## config.mk

```make
export PLATFORM = asap7
export DESIGN_NAME = demux32_1to8
export DESIGN_NICKNAME = d
export VERILOG_FILES = /design/src/rtl/demux_pkg.sv /design/src/rtl/demux32_1to8_lane.sv /design/src/rtl/demux32_1to8.sv
export SDC_FILE = /design/constraint.sdc
export NUM_CORES = 1
export LEC_CHECK = 0
export BUFFER_PORTS_ARGS = -buffer_cell BUFx2_ASAP7_75t_R
export CORE_MARGIN = 1
export CORE_UTILIZATION = 59
export CORNER = TC
export DETAILED_ROUTE_END_ITERATION = 6
export PLACE_DENSITY = 0.95
export SLEW_MARGIN = 15
export SYNTH_ARGS = -nofsm -noshare
export SYNTH_HDL_FRONTEND = slang
export SYNTH_SLANG_ARGS = --single-unit
export TNS_END_PERCENT = 5
```

## constraint.sdc

```tcl
# times in ps, capacitances in fF
create_clock -name clk_i -period 645 [get_ports clk_i]
set_input_delay 129 -clock clk_i [delete_from_list [all_inputs] [get_ports clk_i]]
set_output_delay 129 -clock clk_i [all_outputs]
set_load 0.5 [all_outputs]
```

## src/rtl/demux_pkg.sv

```systemverilog
// Shared constants and the select decode for the registered 1-to-8 demultiplexer.
package demux_pkg;

  localparam int DATA_W_DEF = 32;
  localparam int NUM_LANES  = 8;
  localparam int SEL_W      = 3;

  function automatic logic [NUM_LANES-1:0] sel_onehot(input logic [SEL_W-1:0] sel);
    sel_onehot      = '0;
    sel_onehot[sel] = 1'b1;
  endfunction

endpackage

```

## src/rtl/demux32_1to8_lane.sv

```systemverilog
// One single-entry holding register: flush beats push, push beats pop.
module demux32_1to8_lane
  import demux_pkg::*;
#(
  parameter int DATA_W = DATA_W_DEF
) (
  input  logic              clk_i,
  input  logic              rst_n_i,
  input  logic              flush_i,
  input  logic              push_i,
  input  logic              pop_i,
  input  logic [DATA_W-1:0] data_i,
  output logic              full_o,
  output logic [DATA_W-1:0] data_o
);

  logic              full_d, full_q;
  logic [DATA_W-1:0] data_d, data_q;

  // NOTE: every output gets its hold value first, so no path leaves it unassigned (no latch).
  always_comb begin
    full_d = full_q;
    data_d = data_q;
    if (flush_i) begin
      full_d = 1'b0;
    end else if (push_i) begin
      // Covers a push and pop on the same lane: the new word replaces the departing one.
      full_d = 1'b1;
      data_d = data_i;
    end else if (pop_i) begin
      full_d = 1'b0;
    end
  end

  // NOTE: non-blocking assignments so every flop samples pre-edge values, independent of block order.
  // NOTE: the data register is reset too, so consumers never observe an undefined word.
  always_ff @(posedge clk_i or negedge rst_n_i) begin
    if (!rst_n_i) begin
      full_q <= 1'b0;
      data_q <= '0;
    end else begin
      full_q <= full_d;
      data_q <= data_d;
    end
  end

  assign full_o = full_q;
  assign data_o = data_q;

endmodule

```

## src/rtl/demux32_1to8.sv

```systemverilog
// Registered 1-to-8 demultiplexer: steers a tagged producer stream into eight handshaked lanes.
module demux32_1to8
  import demux_pkg::*;
#(
  parameter int DATA_W = DATA_W_DEF
) (
  input  logic                 clk_i,
  input  logic                 rst_n_i,
  input  logic                 flush_i,
  input  logic                 valid_i,
  output logic                 ready_o,
  input  logic [SEL_W-1:0]     select_i,
  input  logic [DATA_W-1:0]    data_i,
  output logic [NUM_LANES-1:0] valid_o,
  input  logic [NUM_LANES-1:0] ready_i,
  output logic [DATA_W-1:0]    data0_o,
  output logic [DATA_W-1:0]    data1_o,
  output logic [DATA_W-1:0]    data2_o,
  output logic [DATA_W-1:0]    data3_o,
  output logic [DATA_W-1:0]    data4_o,
  output logic [DATA_W-1:0]    data5_o,
  output logic [DATA_W-1:0]    data6_o,
  output logic [DATA_W-1:0]    data7_o,
  output logic                 busy_o
);

  logic [NUM_LANES-1:0] full;
  logic [NUM_LANES-1:0] pop;
  logic [NUM_LANES-1:0] push_sel;
  logic                 push;
  logic [DATA_W-1:0]    lane_data [NUM_LANES];

  // Accept depends only on the target lane's state, never on valid_i.
  assign ready_o  = rst_n_i & ~flush_i & (~full[select_i] | ready_i[select_i]);
  assign push     = valid_i & ready_o;
  assign push_sel = push ? sel_onehot(select_i) : '0;
  assign pop      = full & ready_i;

  for (genvar k = 0; k < NUM_LANES; k++) begin : g_lane
    demux32_1to8_lane #(.DATA_W(DATA_W)) u_lane (
      .clk_i   (clk_i),
      .rst_n_i (rst_n_i),
      .flush_i (flush_i),
      .push_i  (push_sel[k]),
      .pop_i   (pop[k]),
      .data_i  (data_i),
      .full_o  (full[k]),
      .data_o  (lane_data[k])
    );
  end

  assign valid_o = full;
  assign busy_o  = |full;
  assign data0_o = lane_data[0];
  assign data1_o = lane_data[1];
  assign data2_o = lane_data[2];
  assign data3_o = lane_data[3];
  assign data4_o = lane_data[4];
  assign data5_o = lane_data[5];
  assign data6_o = lane_data[6];
  assign data7_o = lane_data[7];

endmodule

```

==> metrics.md, run 1 <==
| Metric | Value |
|---|---|
| Cell at the root of the clock tree | `BUFx4_ASAP7_75t_R` |
| Pins over their slew limit | `0` |
| Synth Warn # | `1` |
| Routability-driven placement congestion ratio | `0.593` |
| Final nets | `1,779` |
| Worst path buffer plus inverter count | `3` |
| Number of setup buffers added after CTS | `0` |
| Unrepaired setup endpoints after global routing | `false` |
| Main area contributors after synthesis | `DFFASRHQNx1_ASAP7_75t_R, OA21x2_ASAP7_75t_R, INVx1_ASAP7_75t_R` |
| Final total power | `1330 uW` |
| Category of the worst setup path capture point | `output port` |
| Number of max-cap violations | `0` |
| Clk Latency, worst-skew pair | `102 ps` |
| Clock Pin Slew Worst Setup and Hold Paths | `15 ps` |
| Worst slew margin relative to its limit | `20.3%` |
| Ports | `313` |
| M4 layer wire length in the routed design | `875 microns` |
| Cells after synthesis | `1,192` |
| Global-route wire length before repair | `6800 microns` |
| Chip height | `19.1 microns` |
| Maximum fanout encountered on the critical timing path | `35` |
| Slowest stage cell on the critical path | `AO222x2_ASAP7_75t_R` |
| Number of violations reported at the end of detailed-routing iteration 0 | `499` |
| Part of the Yosys area used for sequential elements | `57.8%` |
| Crit-path leading delay family | `compound AO/OA/AOI/OAI gates` |
| Number of clock sinks seen by CTS | `264` |
| Ant diodes | `0` |
| PostCTS Resize Cnt | `0` |
| Fraction of synthesized cell area taken by the top area cell type | `57.8%` |
| Via count normalized by instance count | `7.16` |
| Category of the critical setup timing path | `in2out` |
| Worst path max stage delay | `56 ps` |
| Worst Setup SP | `select_i[1]` |
| Via Count | `13,400` |
| Drt drc | `0` |
| Synth cell types | `28` |
| TritonCTS clock tree | `done` |
| Worst EP arrival | `366 ps` |
| Period Utilization, post-route | `76.7%` |
| GRT Resource Usage Total | `14.6%` |
| Critical Path RT | `516 ps` |
| Launch point of the worst reg-to-reg path | `g_lane[4].u_lane.full_o` |
| Startpoint kind of the worst setup timing path | `primary input` |
| M2 Wirelength | `1220 microns` |
| Leakage | `0.148 uW` |
| Port Buffer Count | `312` |
| Final setup skew | `7.75 ps` |
| Routed Antenna Nets | `0` |
| Peak supply drop | `3180 uV` |
| Area of the core region | `290 sq um` |
| Slew @ Worst Pin | `255 ps` |
| Area Overhead vs Synth | `23.3%` |
| Synthesized area per cell | `0.145 sq um` |
| Final critical delay including setup and external delays | `495 ps` |
| Pin count of the biggest net entering global routing | `106` |
| Cell taking the most area after synthesis | `DFFASRHQNx1_ASAP7_75t_R` |
| CTS Buf Count | `30` |
| Hold bufs inserted after CTS | `0` |
| Setup-failing EPs final | `0` |
| Post-synthesis instance area | `173 sq um` |
| HPWL after DPL | `3120 microns` |
| Number of cell rows | `63` |
| Areal power density over the cells | `6240 mW/mm^2` |
| Path type of the worst min-delay path | `in2async` |
| M3 WL post-DR | `2210 microns` |
| CP most frequent cell | `BUFx2_ASAP7_75t_R` |
| Leading cell types in the layout, fill and taps excluded | `BUFx2_ASAP7_75t_R, INVx1_ASAP7_75t_R, DFFASRHQNx1_ASAP7_75t_R, TIEHIx1_ASAP7_75t_R, AND3x1_ASAP7_75t_R` |
| Htree depth | `1` |
| Residual overflow from global routing | `0` |
| Sequence of cells on the critical path | `BUFx2, INVx1, AND2x4, AO222x2, AOI21x1, OA211x2, BUFx2` |
| Sum of routed wire length over all layers | `4500 microns` |
| Maximum clock insertion buffer count | `3` |
| Fraction of layout instances using a drive strength above 1 | `34.9%` |
| Via count of the first global-routing pass | `12,200` |
| Drt first pass iters | `6` |
| Initial core utilization | `59.7%` |
| Number of hold violations in the final report | `0` |
| Horizontal extent of the die | `19.1 microns` |
| Fmax achieved | `2.02 GHz` |
| Total negative setup slack | `0 ps` |
| Die Outline Area | `366 sq um` |
| Outcome | `complete, no violations` |
| Number of synthesized register bits | `264` |
| Most frequent standard cell in the layout excluding fill and tap cells | `BUFx2_ASAP7_75t_R` |
| Post-detailed-route wirelength per cell | `2.40 microns` |
==> sequential cells by signal (all words and copies together) (netlist names) <==
name	flops
g_lane.u_lane.data_o	256
g_lane.u_lane.full_o	8
==> logic make-up (layout without fill, tap and decap cells) <==
| family | count (synthesis) | after routing | synth area share, % |
|---|---|---|---|
| buf+inv | 356 | 653 | 11.1 |
| simple gates | 288 | 288 | 14.8 |
| compound gates | 283 | 283 | 16.4 |
| flops | 264 | 264 | 57.8 |
| other cells | 1 | 264 | 0.0252 |
==> area by class of cell <==
cell class	instances	area [sq um]
Clock buffer	52	7.81
Fill cell	1259	76.6
Inverter	274	12.0
Multi-Input combinational cell	571	54.0
Sequential cell	264	100
Tap cell	126	3.67
Tie cell	264	11.5
Timing Repair Buffer	327	24.6
==> worst reg2reg max path: stages, from the launching register on <==
cell                     delay, ps
DFFASRHQNx1_ASAP7_75t_R         75
NOR2x1_ASAP7_75t_R              21
AO21x1_ASAP7_75t_R              24
AO222x2_ASAP7_75t_R             45
AOI21x1_ASAP7_75t_R             19
OA211x2_ASAP7_75t_R             62
BUFx6f_ASAP7_75t_R              63
AND3x1_ASAP7_75t_R              67
AO21x2_ASAP7_75t_R              18
==> layer usage <==
layer	share of wire, %	GRT usage (%)	up-vias
M3	49	30.5	1598
M4	19	5.74	249
M5	4.5	3.88	0
M2	27	32.1	7037
M7	0	0	-
M6	0	0	0
M1	-	-	4563
==> worst paths after layout <==
path | endpoint | slack, ps | depth (start not counted)
max in group asynchronous | g_lane[0].u_lane.data_o[8] | 447 | 2
min reg2reg | g_lane[6].u_lane.data_o[22] | 70 | 2
min | g_lane[1].u_lane.data_o[4] | 34 | 1
max | ready_o | 150 | 7
min in group clk_i | g_lane[0].u_lane.full_o | 50 | 3
max reg2reg | g_lane[5].u_lane.data_o[19] | 228 | 8
==> power by group <==
group / switching, uW / total [uW] / internal (uW)
Sequential: 41.1 / 577 / 536
Combinational: 172 / 367 / 195
Clock: 165 / 390 / 225
==> metrics by stage <==
step / util (%) / cell area [sq um] / hold slack [ps] / std cells / worst slack, ps
detailed placement: 70.9 / 206 / 70.2 / 1826 / 106
floorplan: - / 185 / 68.7 / 1455 / 248
global route: 73.6 / 214 / 30.7 / 1878 / 148
global placement: 70.9 / 206 / 69.6 / 1826 / 115
CTS: 73.6 / 214 / 37.6 / 1878 / 154
finish: 73.6 / 214 / 33.7 / 1878 / 150
==> Yosys cell counts (all sizes together) <==
cell and count:
OA21 130, AND3 133, BUF 82, AO222 1, AO21 138, NAND2 70
NAND3 1, AO32 5, AOI21 4, INV 274, DFFASRHQN 264, OAI21 1
AND5 1, AND2 4, AND4 1, NOR2 8, OA211 4, TIEHI 1
OR4 1, OR3 69
Power figures use the tool's default switching activity.
==> run 2, diff against run 1 <==
CORE_UTILIZATION = 55   (was 59)
PLACE_DENSITY = 0.91   (was 0.95)
clock period = 510 ps   (was 645 ps; I/O delays follow)
==> run 2 against run 1 <==
  * Core utilization decreased by 4.1 points
  * Register-to-register slack got worse by 110 ps
  * Sequential share of layout area decreased by 0.49 points
  * Non-clock buffer count increased by 9
  * Critical path depth decreased by 1
  * Combinational power increased by 26%
  * Final area increased by 1.1%
  * Final cell count increased by 0.85%
  * Global-route usage decreased by 0.99 points
  * Clock power increased by 35%
  * Critical path type is now reg2out
  * Critical endpoint unchanged
==> metrics.md, run 2 (synthesis gave the netlist of run 1 again) <==
| Metric | Value |
|---|---|
| Fmax achieved | `2.30 GHz` |
| Via Count | `13,500` |
| Most frequent standard cell in the layout excluding fill and tap cells | `BUFx2_ASAP7_75t_R` |
| Count of non-filler cells in the finished layout | `1,894` |
| Final nets | `1,788` |
| Maximum fanout encountered on the critical timing path | `4` |
| Category of the worst setup path capture point | `output port` |
| Critical Path RT | `408 ps` |
| Number of cell rows | `65` |
| Chip height | `19.7 microns` |
| Peak supply drop | `2170 uV` |
| Port Buffer Count | `312` |
| Sum of routed wire length over all layers | `4520 microns` |
| Worst path max stage delay | `71 ps` |
| Switching share of power | `27.9%` |
| Number of clock sinks seen by CTS | `264` |
| Part of the power in registers | `42.4%` |
| Clk Latency, worst-skew pair | `103 ps` |
| Core occupancy in the finished layout | `69.5%` |
| Slowest stage cell on the critical path | `DFFASRHQNx1_ASAP7_75t_R` |
| Die Outline Area | `390 sq um` |
| GRT Resource Usage Total | `13.7%` |
| Number of setup buffers added after CTS | `0` |
| Unrepaired setup endpoints after global routing | `false` |
| Drt first pass iters | `4` |
| Leakage | `0.152 uW` |
| Via count of the first global-routing pass | `12,200` |
| Worst slack at placement | `48.0 ps` |
| Post-detailed-route wirelength per cell | `2.39 microns` |
| Crit path setup slack, layout | `74.8 ps` |
| Power spent charging and discharging nets | `480 uW` |
| Cell at the root of the clock tree | `BUFx4_ASAP7_75t_R` |
| HPWL after DPL | `3180 microns` |
| Final setup skew | `8.46 ps` |
| Period Utilization, post-route | `85.3%` |
| Total negative setup slack | `0 ps` |
| Setup-failing EPs final | `0` |
| Pins over their slew limit | `0` |
| Global-route wire length before repair | `6740 microns` |
| Clock Pin Slew Worst Setup and Hold Paths | `15 ps` |
| TritonCTS clock tree | `done` |
| Htree depth | `1` |
| Total internal power | `1240 uW` |
| Area of the core region | `311 sq um` |
| Outcome | `complete, no violations` |
| Drt drc | `0` |
| Areal power density over the cells | `7970 mW/mm^2` |
| Area Overhead vs Synth | `24.6%` |
| Residual overflow from global routing | `0` |
| Routability-driven placement congestion ratio | `0.597` |
| Via count normalized by instance count | `7.13` |
| Leading cell types in the layout, fill and taps excluded | `BUFx2_ASAP7_75t_R, INVx1_ASAP7_75t_R, DFFASRHQNx1_ASAP7_75t_R, TIEHIx1_ASAP7_75t_R, AND3x1_ASAP7_75t_R` |
| Routed Antenna Nets | `0` |
| Worst path buffer plus inverter count | `1` |
| Pin count of the biggest net entering global routing | `121` |
| Fraction of layout instances using a drive strength above 1 | `35.4%` |
| Clock power share | `30.7%` |
| Maximum clock insertion buffer count | `3` |
| Placed Cells | `1,837` |
| Ports | `313` |
| Worst EP arrival | `333 ps` |
| Horizontal extent of the die | `19.7 microns` |
| Number of violations reported at the end of detailed-routing iteration 0 | `445` |
| Number of fill cells | `1,427` |
| Number of max-cap violations | `0` |
| CTS Buf Count | `30` |
| Flip-flop count of the largest register after layout | `256` |
| Worst slew margin relative to its limit | `42.3%` |
| Slew @ Worst Pin | `185 ps` |
| Startpoint kind of the worst setup timing path | `flop` |
| Logic pwr share | `26.9%` |
| Category of the critical setup timing path | `reg2out` |
| Initial core utilization | `55.7%` |
| Crit-path leading delay family | `compound AO/OA/AOI/OAI gates` |
| Sequence of cells on the critical path | `NOR2x1, AO21x1, AO222x2, AOI21x1, OA211x2, BUFx2` |
| Ant diodes | `0` |
| Number of hold violations in the final report | `0` |
| Final critical delay including setup and external delays | `435 ps` |
| Path type of the worst min-delay path | `in2async` |
run 2: cell count changes in the layout (fill, tap and decap cells not counted):
cell	before	now
BUFx6f_ASAP7_75t_R	7	11
BUFx3_ASAP7_75t_R	8	11
BUFx24_ASAP7_75t_R	0	1
INVx3_ASAP7_75t_R	0	1
BUFx2_ASAP7_75t_R	322	320
BUFx8_ASAP7_75t_R	37	40
BUFx10_ASAP7_75t_R	2	4
run 2: final timing paths:
kind                                             startpoint                           to  slack (ps)  cells past startpoint
worst min-delay path                                rst_n_i      g_lane[7].u_lane.full_o          16                      2
min in group clk_i                                  flush_i      g_lane[0].u_lane.full_o          22                      3
worst max register to register      g_lane[4].u_lane.full_o  g_lane[5].u_lane.data_o[22]         120                      7
worst min register to register  g_lane[1].u_lane.data_o[12]  g_lane[1].u_lane.data_o[12]          70                      2
worst max-delay path                g_lane[4].u_lane.full_o                      ready_o          75                      6
max in group asynchronous                           rst_n_i  g_lane[1].u_lane.data_o[18]         277                      4
run 2: metal layers:
layer | track usage (%) | vias up | wire length (microns) | part of all wire [%]
M7 | 0 | - | 0 | 0
M6 | 0 | 0 | 0 | 0
M5 | 3.09 | 0 | 187 | 4.1
M4 | 5.04 | 229 | 872 | 19
M3 | 28.0 | 1551 | 2210 | 49
M2 | 31.1 | 7142 | 1260 | 28
M1 | - | 4584 | - | -
run 2: cell type report:
type                    count  area [sq um]  area share (%)
repair buffers            336          25.9            12.0
inverters                 274          12.0            5.56
well taps                 130          3.79            1.76
multi-input cells         571          54.0            25.0
flip-flops and latches    264           100            46.3
clock buffers              54          8.53            3.95
clock inverters             1        0.0729          0.0338
tie cells                 264          11.5            5.35
run 2: per-stage QoR:
stage | hold WS (ps) | cell area [sq um] | power, uW
finish | 16.5 | 216 | 1720
global placement | 69.7 | 207 | 1190
global route | 13.2 | 216 | 1770
floorplan | 68.7 | 185 | 989
CTS | 6.47 | 215 | 1720
detailed placement | 69.9 | 207 | 1200
run 2: power groups by stage:
| stage | clock (uW) | combinational [uW] | sequential, uW |
|---|---|---|---|
| 2_1_floorplan | 0 | 257 | 732 |
| 6_report | 528 | 463 | 729 |
| 4_1_cts | 528 | 461 | 729 |
| 3_3_place_gp | 0 | 451 | 737 |
| 3_5_place_dp | 0 | 459 | 740 |
| 5_1_grt | 547 | 486 | 734 |
run 2: timing repair:
item                      4_1_cts  5_1_grt
hold endpoints to repair        0        4
resized for setup               0        0
hold buffers                    0        1
==> run 3, diff against run 2 <==
CORE_UTILIZATION = 40   (was 55)
PLACE_DENSITY = 0.72   (was 0.91)
==> run 3 against run 2 <==
  * Sequential share of layout area is 0.12 points higher
  * Sequential power hardly changed
  * Clock power is 5.5% lower
  * Via count is 2.0% lower
  * Final cell count is 1.2% higher
  * Maximum frequency is 1.0% higher
  * Worst hold slack better by 3.9 ps
==> metrics.md, run 3 (synthesis gave the netlist of run 1 again) <==
| Metric | Value |
|---|---|
| Outcome | `complete, no violations` |
| TritonCTS clock tree | `done` |
| Number of clock sinks seen by CTS | `264` |
| Number of hold violations in the final report | `0` |
| Initial core utilization | `40.7%` |
| Drt first pass iters | `4` |
| Switching share of power | `28.5%` |
| Clock power share | `29.6%` |
| Number of fill cells | `2,202` |
| Sum of routed wire length over all layers | `4820 microns` |
| Total negative setup slack | `0 ps` |
| GRT Resource Usage Total | `11.0%` |
| Drt drc | `0` |
| Leakage | `0.150 uW` |
| Final critical delay including setup and external delays | `431 ps` |
| Final nets | `1,792` |
| Critical register-to-register path endpoint | `g_lane[2].u_lane.data_o[17]` |
| HPWL after DPL | `3380 microns` |
| Most frequent standard cell in the layout excluding fill and tap cells | `BUFx2_ASAP7_75t_R` |
| Category of the critical setup timing path | `reg2out` |
| Slew @ Worst Pin | `171 ps` |
| Maximum fanout encountered on the critical timing path | `4` |
| Areal power density over the cells | `7840 mW/mm^2` |
| Power spent charging and discharging nets | `482 uW` |
| Worst EP arrival | `329 ps` |
| Fmax achieved | `2.32 GHz` |
| Part of the power in registers | `43.1%` |
| Worst setup path endpoint | `ready_o` |
| Area Overhead vs Synth | `24.3%` |
| Residual overflow from global routing | `0` |
| Flip-flop count of the largest register after layout | `256` |
| Maximum clock insertion buffer count | `3` |
| Final setup skew | `5.66 ps` |
| Final total power | `1690 uW` |
| Total internal power | `1210 uW` |
| FF-to-FF setup slack | `124 ps` |
| Leading cell types in the layout, fill and taps excluded | `BUFx2_ASAP7_75t_R, INVx1_ASAP7_75t_R, DFFASRHQNx1_ASAP7_75t_R, TIEHIx1_ASAP7_75t_R, AND3x1_ASAP7_75t_R` |
| Area of the core region | `426 sq um` |
| Period Utilization, post-route | `84.5%` |
| Number of setup buffers added after CTS | `0` |
| Clock Pin Slew Worst Setup and Hold Paths | `15 ps` |
| Pins over their slew limit | `0` |
| Via Count | `13,200` |
| Worst slew margin relative to its limit | `46.6%` |
| Number of cell rows | `76` |
| Chip height | `22.8 microns` |
| Routed Antenna Nets | `0` |
| Logic pwr share | `27.3%` |
| Category of the worst setup path capture point | `output port` |
| Cell at the root of the clock tree | `BUFx4_ASAP7_75t_R` |
| Fraction of layout instances using a drive strength above 1 | `35.4%` |
| Ports | `313` |
| Ant diodes | `0` |
| Number of violations reported at the end of detailed-routing iteration 0 | `400` |
| Number of max-cap violations | `0` |
| Post-detailed-route wirelength per cell | `2.52 microns` |
| Port Buffer Count | `312` |
| Die Outline Area | `520 sq um` |
| Count of cells along the worst register-to-register path | `8` |
| CTS Buf Count | `34` |
| Peak supply drop | `2550 uV` |
| Htree depth | `2` |
| Global-route wire length before repair | `7190 microns` |
| Clk Latency, worst-skew pair | `96 ps` |
| Via count of the first global-routing pass | `12,100` |
| Via count normalized by instance count | `6.91` |
| Pin count of the biggest net entering global routing | `96` |
| Launch point of the worst reg-to-reg path | `g_lane[4].u_lane.full_o` |
| Path type of the worst min-delay path | `in2async` |
| Horizontal extent of the die | `22.8 microns` |
| Routability-driven placement congestion ratio | `0.591` |
| Worst Setup SP | `g_lane[4].u_lane.full_o` |
| Setup-failing EPs final | `0` |
| Critical Path RT | `408 ps` |
| Unrepaired setup endpoints after global routing | `false` |
| Startpoint kind of the worst setup timing path | `flop` |
-- run 3: changes by cell type in the layout (fill, tap and decap cells not counted) --
cell	previous run	this run
BUFx6f_ASAP7_75t_R	11	9
BUFx4_ASAP7_75t_R	3	5
BUFx24_ASAP7_75t_R	1	0
BUFx8_ASAP7_75t_R	40	35
BUFx2_ASAP7_75t_R	320	323
BUFx3_ASAP7_75t_R	11	14
BUFx10_ASAP7_75t_R	4	2
INVx3_ASAP7_75t_R	1	3
-- run 3: cell type report --
| cell class | instances | area, sq um | area share [%] |
|---|---|---|---|
| flip-flops and latches | 264 | 100 | 46.5 |
| multi-input cells | 571 | 54.0 | 25.1 |
| repair buffers | 336 | 25.5 | 11.8 |
| inverters | 274 | 12.0 | 5.57 |
| tie cells | 264 | 11.5 | 5.36 |
| clock buffers | 52 | 7.67 | 3.56 |
| well taps | 152 | 4.43 | 2.06 |
| clock inverters | 3 | 0.219 | 0.102 |
-- run 3: layer usage --
layer | global-route usage (%) | vias to the layer above | routed length (microns)
M1 | - | 4588 | -
M2 | 25.1 | 7280 | 1710
M3 | 21.6 | 1140 | 2270
M4 | 4.84 | 225 | 665
M5 | 2.71 | 0 | 178
M6 | 0 | 0 | 0
M7 | 0 | - | 0
-- run 3: how the worst min path moves through the flow --
stage                                        to  slack (ps)  depth (start not counted)
floorplan           g_lane[1].u_lane.data_o[11]          69                          2
global placement    g_lane[6].u_lane.data_o[11]          70                          2
detailed placement  g_lane[1].u_lane.data_o[18]          70                          2
CTS                 g_lane[7].u_lane.data_o[25]           6                          1
global route        g_lane[7].u_lane.data_o[25]          12                          2
finish              g_lane[7].u_lane.data_o[25]          20                          2
-- run 3: what timing repair did --
item / 4_1_cts / 5_1_grt
hold buffers: 0 / 1
gates resized for setup: 0 / 0
endpoints found under the hold margin: 0 / 3
-- run 3: critical path, cell delays in order (launching register included) --
cell and delay, ps:
DFFASRHQNx1_ASAP7_75t_R 73, NOR2x1_ASAP7_75t_R 19, AO21x1_ASAP7_75t_R 24, AO222x2_ASAP7_75t_R 45, AOI21x1_ASAP7_75t_R 20, OA211x2_ASAP7_75t_R 32
BUFx2_ASAP7_75t_R 20
-- run 3: per-stage QoR --
step / utilization [%] / setup WS (ps) / hold slack, ps / std cells / cell area, sq um
2_1_floorplan: - / 149 / 68.7 / 1455 / 185
3_3_place_gp: 48.8 / 67.0 / 69.8 / 1860 / 207
3_5_place_dp: 48.8 / 59.1 / 69.8 / 1860 / 207
4_1_cts: 50.6 / 75.6 / 5.59 / 1915 / 215
5_1_grt: 50.6 / 60.9 / 12.4 / 1916 / 215
6_report: 50.6 / 79.2 / 20.4 / 1916 / 215
-- run 3: power groups by stage --
stage | logic [uW] | clock network, uW | registers [uW]
after CTS | 465 | 502 | 728
after floorplan | 257 | 0 | 732
final | 461 | 499 | 728
after detailed placement | 462 | 0 | 739
after global routing | 488 | 525 | 734
after global placement | 459 | 0 | 738
